`src/rtl/bkm_stim_pkg.sv`:
```
// ============================================================================
// Module   : bkm_stim_pkg
// Brief    : Shared types and constants for the BKM stimulus sequencer.
// Revision : 1.0 - initial release
// ============================================================================
`default_nettype none

package bkm_stim_pkg;

    typedef enum logic [2:0] {
        ST_IDLE   = 3'd0,
        ST_GEN    = 3'd1,
        ST_START  = 3'd2,
        ST_WAIT   = 3'd3,
        ST_CHECK  = 3'd4,
        ST_FINISH = 3'd5
    } state_t;

    // x^32 + x^22 + x^2 + x + 1, right-shifting Galois form
    localparam logic [31:0] C_LFSR_TAPS    = 32'h8020_0003;
    localparam logic [31:0] C_DEFAULT_SEED = 32'hACE1_0001;

    function automatic int cnt_width(input int n_tests);
        return $clog2(n_tests + 1);
    endfunction

endpackage

`default_nettype wire

```
`src/rtl/bkm_lfsr32.sv`:
```
// ============================================================================
// Module   : bkm_lfsr32
// Brief    : 32-bit right-shifting Galois LFSR with look-ahead next value.
// Revision : 1.0 - initial release
// ============================================================================
`default_nettype none

module bkm_lfsr32
    import bkm_stim_pkg::*;
(
    input  logic        clk,
    input  logic        srst,
    input  logic        enable,
    input  logic        advance,
    input  logic [31:0] seed,
    output logic [31:0] value,
    output logic [31:0] next_value
);

    logic [31:0] r_value;

    always_comb begin
        next_value = (r_value >> 1) ^ (r_value[0] ? C_LFSR_TAPS : 32'h0);
    end

    // An all-zero state would lock up the register, so a zero seed becomes 1
    always_ff @(posedge clk) begin
        if (srst) begin
            r_value <= (seed == 32'h0) ? 32'h1 : seed;
        end else if (enable && advance) begin
            r_value <= next_value;
        end
    end

    assign value = r_value;

endmodule

`default_nettype wire

```
`src/rtl/bkm_stim_gen.sv`:
```
// ============================================================================
// Module   : bkm_stim_gen
// Brief    : Stimulus sequencer issuing LFSR operand pairs to a BKM-step DUT.
//            Optional WAIT timeout enabled by defining BKM_STIM_TIMEOUT_EN.
// Revision : 1.0 - initial release
// ============================================================================
`default_nettype none

module bkm_stim_gen
    import bkm_stim_pkg::*;
#(
    parameter int          DATA_W  = 16,
    parameter int          N_TESTS = 1024,
    parameter int          TIMEOUT = 64,
    parameter logic [31:0] SEED    = C_DEFAULT_SEED,
    localparam int         CNT_W   = cnt_width(N_TESTS)
) (
    input  logic              clk,
    input  logic              srst,
    input  logic              enable,
    input  logic              run,
    input  logic              done,
    output logic              start,
    output logic              check,
    output logic [DATA_W-1:0] x_out,
    output logic [DATA_W-1:0] y_out,
    output logic [CNT_W-1:0]  test_cnt,
    output logic              busy,
    output logic              finished,
    output logic              timeout_err
);

    state_t             r_state;
    state_t             w_state_next;
    logic [DATA_W-1:0]  r_x;
    logic [DATA_W-1:0]  r_y;
    logic [CNT_W-1:0]   r_test_cnt;
    logic [31:0]        w_lfsr_next;
    logic [31:0]        w_unused_lfsr_value;
    logic               w_last_vector;
    logic               w_timeout_hit;

    bkm_lfsr32 u_lfsr (
        .clk        (clk),
        .srst       (srst),
        .enable     (enable),
        .advance    (r_state == ST_GEN),
        .seed       (SEED),
        .value      (w_unused_lfsr_value),
        .next_value (w_lfsr_next)
    );

    assign w_last_vector = (r_test_cnt == CNT_W'(N_TESTS - 1));

`ifdef BKM_STIM_TIMEOUT_EN
    localparam int WAIT_W = $clog2(TIMEOUT);

    logic [WAIT_W-1:0] r_wait_cnt;
    logic              r_timeout_err;

    assign w_timeout_hit = (r_wait_cnt == WAIT_W'(TIMEOUT - 1));

    // START is the only way into WAIT, so clearing there gives a fresh count
    always_ff @(posedge clk) begin
        if (srst) begin
            r_wait_cnt    <= '0;
            r_timeout_err <= 1'b0;
        end else if (enable) begin
            if (r_state == ST_START) begin
                r_wait_cnt <= '0;
            end else if (r_state == ST_WAIT) begin
                r_wait_cnt <= r_wait_cnt + WAIT_W'(1);
            end
            if (r_state == ST_WAIT && !done && w_timeout_hit) begin
                r_timeout_err <= 1'b1;
            end else if (r_state == ST_FINISH && run) begin
                r_timeout_err <= 1'b0;
            end
        end
    end

    assign timeout_err = r_timeout_err;
`else
    assign w_timeout_hit = 1'b0;
    assign timeout_err   = 1'b0;
`endif

    always_ff @(posedge clk) begin
        if (srst) begin
            r_state <= ST_IDLE;
        end else begin
            r_state <= w_state_next;
        end
    end

    always_comb begin
        w_state_next = r_state;
        if (enable) begin
            case (r_state)
                ST_IDLE:   if (run) w_state_next = ST_GEN;
                ST_GEN:    w_state_next = ST_START;
                ST_START:  w_state_next = ST_WAIT;
                ST_WAIT: begin
                    // done takes priority over a coincident timeout
                    if (done) begin
                        w_state_next = ST_CHECK;
                    end else if (w_timeout_hit) begin
                        w_state_next = ST_FINISH;
                    end
                end
                ST_CHECK:  w_state_next = w_last_vector ? ST_FINISH : ST_GEN;
                ST_FINISH: if (run) w_state_next = ST_GEN;
                default:   w_state_next = ST_IDLE;
            endcase
        end
    end

    always_comb begin
        start    = enable && (r_state == ST_START);
        check    = enable && (r_state == ST_CHECK);
        busy     = (r_state == ST_GEN) || (r_state == ST_START) ||
                   (r_state == ST_WAIT) || (r_state == ST_CHECK);
        finished = (r_state == ST_FINISH);
    end

    always_ff @(posedge clk) begin
        if (srst) begin
            r_x        <= '0;
            r_y        <= '0;
            r_test_cnt <= '0;
        end else if (enable) begin
            if (r_state == ST_GEN) begin
                r_x <= w_lfsr_next[DATA_W-1:0];
                r_y <= w_lfsr_next[31 -: DATA_W];
            end
            if (r_state == ST_CHECK) begin
                r_test_cnt <= r_test_cnt + CNT_W'(1);
            end else if (r_state == ST_FINISH && run) begin
                r_test_cnt <= '0;
            end
        end
    end

    assign x_out    = r_x;
    assign y_out    = r_y;
    assign test_cnt = r_test_cnt;

endmodule

`default_nettype wire

```
`config.mk`:
```
export PLATFORM = ihp-sg13g2
export DESIGN_NAME = bkm_stim_gen
export DESIGN_NICKNAME = d
export VERILOG_FILES = /design/src/rtl/bkm_stim_pkg.sv /design/src/rtl/bkm_lfsr32.sv /design/src/rtl/bkm_stim_gen.sv
export SDC_FILE = /design/constraint.sdc
export NUM_CORES = 1
export LEC_CHECK = 0
export BUFFER_PORTS_ARGS = -buffer_cell sg13g2_buf_2
export CELL_PAD_IN_SITES_DETAIL_PLACEMENT = 1
export CELL_PAD_IN_SITES_GLOBAL_PLACEMENT = 2
export CORE_ASPECT_RATIO = 0.8
export CORE_MARGIN = 20
export CORE_UTILIZATION = 45
export CTS_BUF_LIST = sg13g2_buf_2
export DETAILED_ROUTE_END_ITERATION = 8
export HOLD_SLACK_MARGIN = 0.02
export PLACE_DENSITY_LB_ADDON = 0.1
export SETUP_SLACK_MARGIN = 0.05
export SLEW_MARGIN = 10
export SYNTH_ARGS = -nofsm -noshare
export SYNTH_HDL_FRONTEND = slang
export SYNTH_HIERARCHICAL = 1
export SYNTH_SLANG_ARGS = --single-unit
```
`constraint.sdc`:
```
create_clock -name clk -period 2.6 [get_ports clk]
set_input_delay 0.26 -clock clk [delete_from_list [all_inputs] [get_ports clk]]
set_output_delay 0.26 -clock clk [all_outputs]
set_load 0.02 [all_outputs]
```
; After elaboration in Yosys (flattened, before gate mapping)
; Index checks and enable logic that the tools add are counted.
[classes]
addsub = 1
mul = 0
n_div = 0
n_lt_le_gt_ge = 0
n_eq_ne = 8
shift = 0
n_mux = 7
bitwise_logic = 1
reduce_logical = 13
[ops]
columns = op, count
row1 = 2-to-1 mux 32 bit, 1
row2 = bitwise XOR 31 x 32 -> 32 bit, 1
row3 = 2-to-1 mux 11 bit, 2
row4 = case mux 3 bit (5 select lines), 1
row5 = "adder 11 x 1 -> 11 bit, second input constant", 1
row6 = "== test 11 x 10 -> 1 bit, second input constant", 1
row7 = 2-to-1 mux 3 bit, 3
row8 = "== test 3 x 2 -> 1 bit, second input constant", 2
row9 = "== test 3 bit, second input constant", 2
row10 = logical AND 1 bit, 4
row11 = AND reduction 2 bit, 2
row12 = "== test 3 x 1 -> 1 bit, second input constant", 1
row13 = logical NOT 3 bit, 1
row14 = logical OR 1 bit, 3
row15 = AND reduction 3 bit, 1
row16 = "!= test 2 x 1 -> 1 bit, second input constant", 1
row17 = "!= test 2 bit, second input constant", 1
row18 = nonzero test 2 bit, 1
row19 = OR reduction 2 bit, 1
[totals]
register_bits = 78
latch_bits = 0
ramBits = 0
rom_bits = 0
out_inout_bits = 48
n_memories = 0

; Longest topological paths before layout
; Gate-level depths: netlist (run 1).
[logic_depth]
word_depth = 4
ltp_mapped = 8
depth_no_buf = 6

; Modules after synthesis
; Netlist (run 1), hierarchy kept.
[modules_own_cells]
columns = module, instances, cells_each, area_each_um2, seq_area_each_um2
row1 = bkm_stim_gen, 1, 250, 4044.3, 2253.5
row2 = bkm_lfsr32, 1, 154, 3244.1, 1567.6

; Worst setup path after synthesis (run 1)
; OpenSTA, ideal clock, no wires.
[synth_path]
kind = reg-to-reg
startpoint = reg r_state[0]
endpoint = reg r_state[2]
setup_ns = 0.138
t_arrival_ns = 0.979
t_required_ns = 2.462
setup_slack_ns = 1.483
stages_incl_launch_ff = 6
path_cell_list = dfrbpq_1 buf_1 inv_1 nor3_1 a221oi_1 a221oi_1
[synth_between]
elab_chain_cells = 4
word_cells_on_any_way = 11
[synth_lines]
columns = element, line_no
row1 = start: declaration, bkm_stim_gen.sv:33  ; state_t r_state;
row2 = start signal: assignment, bkm_stim_gen.sv:92  ; r_state <= w_state_next;
row3 = == test 3 bit *, --
row4 = net finished, bkm_stim_gen.sv:29  ; output logic finished,
row5 = OR reduction 2 bit (no line) *, --
row6 = != test 2 x 1 -> 1 bit (no line), --
row7 = AND reduction 3 bit (no line), --
; Mark *: on every way through the listed nets, which the timed path passes. The rest lies on a longest branch.
; A chain may end at the register's enable or synchronous reset.

; Worst setup path in the final report (run 1)
[layout_path]
startpoint = reg r_state[2]
endpoint = out finished
[layout_between]
elab_chain_cells = 1
[layout_lines]
columns = element, line_no
row1 = == test 3 bit, bkm_stim_gen.sv:123  ; finished = (r_state == ST_FINISH);
row2 = end: declaration, bkm_stim_gen.sv:29
; Every way passes these cells.

==> summary.txt, run 1 <==
Timing
  – Clock Skews: approximately 0.011 ns
  – Slew HR: 0.871
  – Worst Max-Slew Pin Slew: 0.323 ns
  – Final hold vios: 0
  – Setup violators final: 0
  – RSZ-0062 raised after global routing: false
  – Sum of negative setup slack: 0 ns
  – Tcrit/Tclk final: 0.588
  – Max Slew Vio Count: 0
  – Pins over their fanout limit: 1
  – Max Clk Rate: 654 MHz
  – Final min period: about 1.5 ns

Clock tree
  – CTS Buf Count: 17
  – Clock Tree Root: buf_2
  – Post-cts hold buffer count: 0
  – Skew-Pair Late Insertion Delay: ~0.33 ns
  – CTS clock-pin slew for the worst setup and hold paths: approximately 0.07 ns
  – CTS tree: built
  – Clock Sink Count: 78
  – Post CTS Setup Buffer Count: 0
  – CTS max path bufs: 2
  – H-tree levels: 4
  – Post-CTS sizing: 0

Layout
  – Most common cell after layout, fill and taps aside: tiehi
  – N_diodes: 0
  – Leading cell types in the layout, fill and taps excluded: tiehi, dfrbpq_1, nand2_1
  – Non-Filler Instances: ~590
  – NumNets Final: 596
  – Ratio of cells with drive above 1 in the final layout: 0.125
  – Layout area overhead: 22.3%

Power
  – Total power: 2.36 mW
  – VDD IR max: 3.62 mV
  – Pwr Density: ~270 nW/um2
  – Leak pwr: ~350 nW

Die
  – Die Width: roughly 180 um
  – Core ar.: 14800 um2
  – Site row count: 28
  – Tap cells: 0
  – Starting density of the core: 0.479
  – Die area: around 27000 um2
  – Ports: between 50 and 60
  – Die Y: approximately 150 um

Global route
  – Initial antenna violation count: 0
  – Overflow after GRT: 0
  – First-pass GRT wire length: 19900 um
  – All-Layer GR Usage: 0.0619
  – Largest net degree at the start of global routing: 17
  – Number of global-route vias before repair: roughly 3200

Critical path
  – CP max stage cell: dfrbpq_1
  – Top delay family on crit path: buffers and inverters
  – Slowest stage delay, CP: between 0.2 and 0.25 ns
  – Largest fanout on the critical path: 6
  – Critical path launch point type: register
  – Buffers and inverters on the worst path: 3
  – CP arrival: 1.27 ns
  – Crit end category: output pin
  – Crit path kind: reg -> out
  – CP Cell Sequence: buf_1 -> inv_1 -> nor3_1 -> buf_2
  – Required @ worst endpoint: ~2.3 ns

Route
  – Via/cell ratio: between 4 and 5
  – Post-Route WL: 12400 um
  – Antenna-violating nets left: 0
  – Metal2 WL: about 7100 um
  – Vias: a little under 3000
  – DRT iter0 DRCs: ~120
  – Metal4 Wirelength: around 88 um
  – DR WL Metal3: 5210 um
  – Post-route DRC: 0
  – Wire per inst: between 20 and 25 um
  – DR pass1 iterations: 4

Flow run
  – Max-Cap Viols: 0

Logic synthesis
  – Cells after synthesis: approximately 380
  – Post-Syn Area: around 7100 um2
  – Yosys synthesis warning count: 4
  – Syn avg cell area: approximately 19 um2

Placed design
  – PortBufs: 51
  – GP Congestion: about 0.50
  – Post-DP HPWL: 9920 um
  – Placed insts: between 500 and 600

Worst hold path
  – Hold Crit Class: in -> reg

Run status
  – Run status: finished, violations left
  – Failing checks: max-fanout violations
## path summary, 6_finish.rpt
kind	slack [ns]	to	from	cells past startpoint
hold reg to reg	0.30	x_out[4]	x_out[4]	2
hold / removal	0.13	x_out[0]	srst	2
setup / recovery	1.07	finished	r_state[2]	4
setup reg to reg	1.19	u_lfsr/value[8]	r_state[2]	7
## worst reg2reg max path: cells and delay by family, from the launching register on
kind          cells  stage delay (ns)
flops             1             0.24
simple gates      3             0.26
mux               2             0.33
buf+inv           2             0.46
## report_power, final
group          switching [mW]  internal [mW]  total [mW]
sequential             0.0414           1.70        1.74
combinational           0.122          0.114       0.236
clock                   0.256          0.130       0.385
## layout make-up
class                           count  area, um2
Clock inverter                      2       10.9
Inverter                           12       67.1
Multi-Input combinational cell    259       2890
Sequential cell                    78       3820
Timing Repair Buffer               81        680
Tie cell                          142       1030
Clock buffer                       17        154
Fill cell                        1031       6130
## state kept, by name, indices dropped and copies added (netlist names)
| register | flops |
|---|---|
| u_lfsr/value | 32 |
| r_state | 3 |
| x_out | 16 |
| y_out | 16 |
| test_cnt | 11 |
## layer usage
layer | global-route usage | part of all wire | vias to the layer above
Metal1 | - | - | 1637
Metal2 | 0.158 | 0.57 | 1234
Metal3 | 0.0963 | 0.42 | 16
Metal4 | 0.000979 | 0.0071 | 0
Metal5 | 0 | 0 | -
## per-stage QoR
step	instance area, um2	utilization	setup slack (ns)	hold slack [ns]
floorplan	8090	-	1.48	0.283
global placement	8490	0.574	1.15	0.288
detailed placement	8490	0.574	1.14	0.292
CTS	8650	0.585	1.04	0.111
global route	8650	0.585	0.934	0.0964
finish	8650	0.585	1.07	0.129
Power figures use the tool's default switching activity.
==> run 2: changes to the inputs <==
- CORE_UTILIZATION: 45 -> 42
- clock period: 2.6 -> 1.55 ns (I/O delays scaled with it)
==> summary.txt, run 2 (synthesis gave the netlist of run 1 again) <==
Timing
  – Final min period: approximately 1.4 ns
  – Tcrit/Tclk final: 0.872
  – RSZ-0062 raised after global routing: false
  – Fin Hold WS: ~0.12 ns
  – Max Clk Rate: roughly 740 MHz
  – Final hold vios: 0
  – Worst Max-Slew Pin Slew: between 0.3 and 0.4 ns
  – Slew HR: 0.878
  – Max Slew Vio Count: 0
  – Sum of negative setup slack: 0 ns
  – Pins over their fanout limit: 1
  – Worst setup slack after layout: 0.198 ns
  – Clock Skews: around 0.014 ns
  – Setup violators final: 0

Placed design
  – PortBufs: a little over 50
  – Post-DP HPWL: ~9900 um
  – GP Congestion: between 0.4 and 0.5
  – Placed Area: 8510 um2
  – DP Worst Slack: between 0.2 and 0.3 ns

Die
  – Tap cells: 0
  – Die Y: 156 um
  – Starting density of the core: 0.431
  – Die area: approximately 29000 um2
  – Core ar.: around 16000 um2
  – Die Width: roughly 190 um
  – Ports: 53
  – Site row count: 30

Layout
  – N_diodes: 0
  – Most common cell after layout, fill and taps aside: tiehi
  – Leading cell types in the layout, fill and taps excluded: tiehi, dfrbpq_1, nand2_1
  – Multi-input logic area: slightly below 3000 um2
  – Fillers: approximately 1100
  – Reg area: about 3800 um2
  – Max FFs per register: 32
  – Ratio of cells with drive above 1 in the final layout: 0.135
  – Layout Utilization: 0.529
  – Layout area overhead: 22.9%
  – NumNets Final: roughly 600
  – Post-route cell area: between 8000 and 9000 um2

Clock tree
  – CTS clock-pin slew for the worst setup and hold paths: ~0.07 ns
  – CTS tree: built
  – Clock Tree Root: buf_2
  – H-tree levels: 4
  – CTS max path bufs: 2
  – Clock Sink Count: 78
  – Skew-Pair Late Insertion Delay: 0.34 ns
  – CTS Buf Count: 17

Global route
  – Overflow after GRT: 0
  – First-pass GRT wire length: just over 20000 um
  – Initial antenna violation count: 0
  – All-Layer GR Usage: 0.0614
  – Largest net degree at the start of global routing: 17
  – Number of global-route vias before repair: between 3000 and 4000

Route
  – Metal4 Wirelength: between 40 and 50 um
  – Post-route DRC: 0
  – Metal2 WL: 7390 um
  – Vias: between 2000 and 3000
  – DRT iter0 DRCs: 90
  – DR pass1 iterations: 4
  – DR WL Metal3: between 5000 and 6000 um
  – Wire per inst: around 21 um
  – Post-Route WL: 12700 um
  – Via/cell ratio: between 4 and 5
  – Antenna-violating nets left: 0

Flow run
  – Max-Cap Viols: 0

Power
  – VDD IR max: around 8 mV
  – Pwr Density: approximately 460 nW/um2
  – Leak pwr: ~460 nW

Critical path
  – Crit path kind: reg -> out
  – Largest fanout on the critical path: 8
  – CP Launch Point: r_state[0]
  – Critical path launch point type: register
  – Crit end category: output pin
  – CP arrival: 1.20 ns
  – Reg2Reg Launch Point: r_state[1]
  – Required @ worst endpoint: between 1 and 1.5 ns

Run status
  – Failing checks: max-fanout violations
  – Run status: finished, violations left

Worst hold path
  – Hold Crit Class: in -> reg
  – Hold path startpoint: enable
[run 2: cell types whose count changed in the layout (fill, tap and decap cells not counted)]
cell and delta:
buf_1 -5, buf_2 +4, buf_4 +2, dlygate4sd3_1 +1
[run 2: layout make-up]
class / instances / share of cell area
clock buffer: 17 / 0.0177
clock inverter: 2 / 0.00125
inverter: 12 / 0.00772
multi-input combinational: 259 / 0.332
sequential: 78 / 0.439
tie: 142 / 0.118
timing repair buffer: 83 / 0.0834
[run 2: stage by stage]
stage,total power [mW],instances
floorplan,3.26,514
global placement,3.35,572
detailed placement,3.37,572
CTS,4.02,593
global route,4.14,593
finish,3.98,593
[run 2: worst max-delay path, stage by stage (launching register included)]
cell      delay [ns]
dfrbpq_1        0.27
buf_1           0.21
inv_1           0.08
nor3_1          0.15
buf_2           0.15
[run 2: timing repair]
item | CTS | global route
endpoints found under the hold margin | 1 | 0
resized for setup | 0 | 2
pin swaps | 1 | 0
setup endpoints to repair | 1 | 1
hold buffers | 1 | 0
setup buffers | 1 | 0
[run 2: worst paths after layout]
kind                            slack (ns)  cells past startpoint         endpoint
worst max-delay path                  0.20                      4         finished
worst min-delay path                  0.12                      4       r_state[0]
worst max register to register        0.30                      6  u_lfsr/value[9]
worst min register to register        0.30                      2        x_out[14]
[run 2: power breakdown]
part           internal [mW]  switching (mW)
clock network          0.218           0.443
logic                  0.196           0.208
registers               2.85          0.0682
[run 2: per-layer routing]
metal   vias up  GRT usage  share of wire
Metal2     1236      0.161           0.58
Metal3       14     0.0929           0.41
Metal5        -          0              0
Metal1     1641          -              -
Metal4        0          0         0.0036
==> run 3: changes to the inputs <==
- ABC_CLOCK_PERIOD_IN_PS: unset -> 1550
- BUFFER_PORTS_ARGS: -buffer_cell sg13g2_buf_2 -> -buffer_cell sg13g2_buf_1
==> summary.txt, run 3 (synthesis gave the netlist of run 1 again) <==
Critical path
  – Reg2reg end: u_lfsr/value[15]
  – Worst R2R Path Depth: 6
  – CP max stage cell: dfrbpq_1
  – CP Cell Sequence: buf_1 -> inv_1 -> nor3_1 -> buf_1
  – CP Launch Point: r_state[0]
  – Reg2Reg Launch Point: r_state[2]
  – Most common cell type on the critical path: buf_1
  – Worst reg2reg setup slack: 0.28 ns
  – CP arrival: approximately 1.2 ns
  – Worst setup endpoint: finished
  – Critical path launch point type: register
  – Top delay family on crit path: buffers and inverters
  – Buffers and inverters on the worst path: 3
  – Crit end category: output pin
  – Crit path kind: reg -> out
  – Slowest stage delay, CP: about 0.28 ns
  – Required @ worst endpoint: between 1 and 1.5 ns
  – Largest fanout on the critical path: 8
  – Critical Path Stages: 4

Layout
  – NumNets Final: around 600
  – Layout area overhead: 21.9%
  – Leading cell types in the layout, fill and taps excluded: tiehi, buf_1, dfrbpq_1
  – Non-Filler Instances: 596
  – N_diodes: 0
  – Most common cell after layout, fill and taps aside: tiehi
  – Max FFs per register: 32
  – Ratio of cells with drive above 1 in the final layout: 0.0487
  – Layout Utilization: 0.525

Placed design
  – GP Congestion: roughly 0.47
  – PortBufs: 51
  – Placed insts: about 580
  – Post-DP HPWL: between 9000 and 10000 um

Run status
  – Failing checks: max-fanout violations
  – Run status: finished, violations left

Die
  – Die Width: 185 um
  – Tap cells: 0
  – Site row count: 30
  – Starting density of the core: 0.431
  – Core ar.: 16400 um2
  – Ports: 53
  – Die area: just under 30000 um2
  – Die Y: about 160 um

Global route
  – All-Layer GR Usage: 0.0602
  – Overflow after GRT: 0
  – Number of global-route vias before repair: about 3200
  – Largest net degree at the start of global routing: 17
  – Initial antenna violation count: 0
  – First-pass GRT wire length: 20000 um

Timing
  – Tcrit/Tclk final: 0.863
  – Fin Hold WS: a little under 0.07 ns
  – RSZ-0062 raised after global routing: false
  – Max Clk Rate: between 700 and 800 MHz
  – Pins over their fanout limit: 1
  – Max Slew Vio Count: 0
  – Worst Max-Slew Pin Slew: ~0.27 ns
  – Slew HR: 0.892
  – Final min period: roughly 1.3 ns
  – Final hold vios: 0
  – Sum of negative setup slack: 0 ns
  – Setup violators final: 0
  – Clock Skews: 0.0155 ns

Power
  – NetSw: 0.702 mW
  – P_int: 3.26 mW
  – Combinational share of power: 0.099
  – VDD IR max: 12.1 mV
  – Flop pwr share: 0.737
  – Leak pwr: ~460 nW
  – Clock network power share: 0.163
  – Pwr Density: approximately 460 nW/um2
  – Sw frac: 0.177

Clock tree
  – CTS max path bufs: 2
  – CTS Buf Count: 17
  – H-tree levels: 4
  – Clock Tree Root: buf_2
  – CTS clock-pin slew for the worst setup and hold paths: 0.06 ns
  – Skew-Pair Late Insertion Delay: around 0.33 ns
  – Clock Sink Count: about 80
  – CTS tree: built

Route
  – DR pass1 iterations: 4
  – DRT iter0 DRCs: 75
  – Wire per inst: a little over 20 um
  – Via/cell ratio: 4.73
  – Post-Route WL: around 12000 um
  – Post-route DRC: 0
  – Antenna-violating nets left: 0
  – Vias: around 2800

Flow run
  – Max-Cap Viols: 0

Worst hold path
  – Hold depth: 2
  – Hold path startpoint: srst
  – Hold Crit Class: in -> reg
-- run 3: worst reg2reg max path: cells and delay by family, from the launching register on --
family                 cells  stage delay [ns]
AND/OR/NAND/NOR            3             0.40
buffers and inverters      1             0.23
multiplexers               2             0.29
flip-flops                 1             0.22
-- run 3: cell type report --
type	count	area, um2
fill	1149	7810
sequential	78	3820
multi-input combinational	259	2890
tie	142	1030
timing repair buffer	86	646
clock buffer	17	154
inverter	12	67.1
clock inverter	2	10.9
-- run 3: routing by layer --
layer	global-route usage	vias up	wire length, um
Metal4	0	0	0
Metal5	0	-	0
Metal2	0.154	1166	7030
Metal3	0.0939	0	5160
Metal1	-	1655	-
-- run 3: stage by stage --
step                instance area [um2]  power, mW  setup WS [ns]
floorplan                          8090       3.26          0.433
global placement                   8450       3.35          0.276
detailed placement                 8450       3.36          0.214
CTS                                8620       3.99          0.123
global route                       8630       4.12         0.0611
finish                             8630       3.96          0.212
-- run 3: repair_timing --
item / CTS / global route
setup endpoints to repair: 1 / 1
setup buffers: 1 / 0
hold endpoints to repair: 0 / 0
resized for setup: 0 / 3
hold buffers: 0 / 0
-- run 3: power groups by stage --
| stage | registers, mW | clock network (mW) | logic, mW |
|---|---|---|---|
| 4_1_cts | 2.92 | 0.677 | 0.394 |
| 3_5_place_dp | 2.97 | 0 | 0.390 |
| 6_report | 2.92 | 0.647 | 0.393 |
| 3_3_place_gp | 2.97 | 0 | 0.379 |
| 5_1_grt | 2.93 | 0.749 | 0.439 |
| 2_1_floorplan | 2.96 | 0 | 0.301 |
-- run 3: worst min-delay path by stage --
stage / endpoint / slack, ns
detailed placement: y_out[0] / 0.29
CTS: x_out[15] / 0.06
finish: x_out[15] / 0.07
global route: x_out[15] / 0.04
floorplan: u_lfsr/value[21] / 0.28
global placement: x_out[11] / 0.29
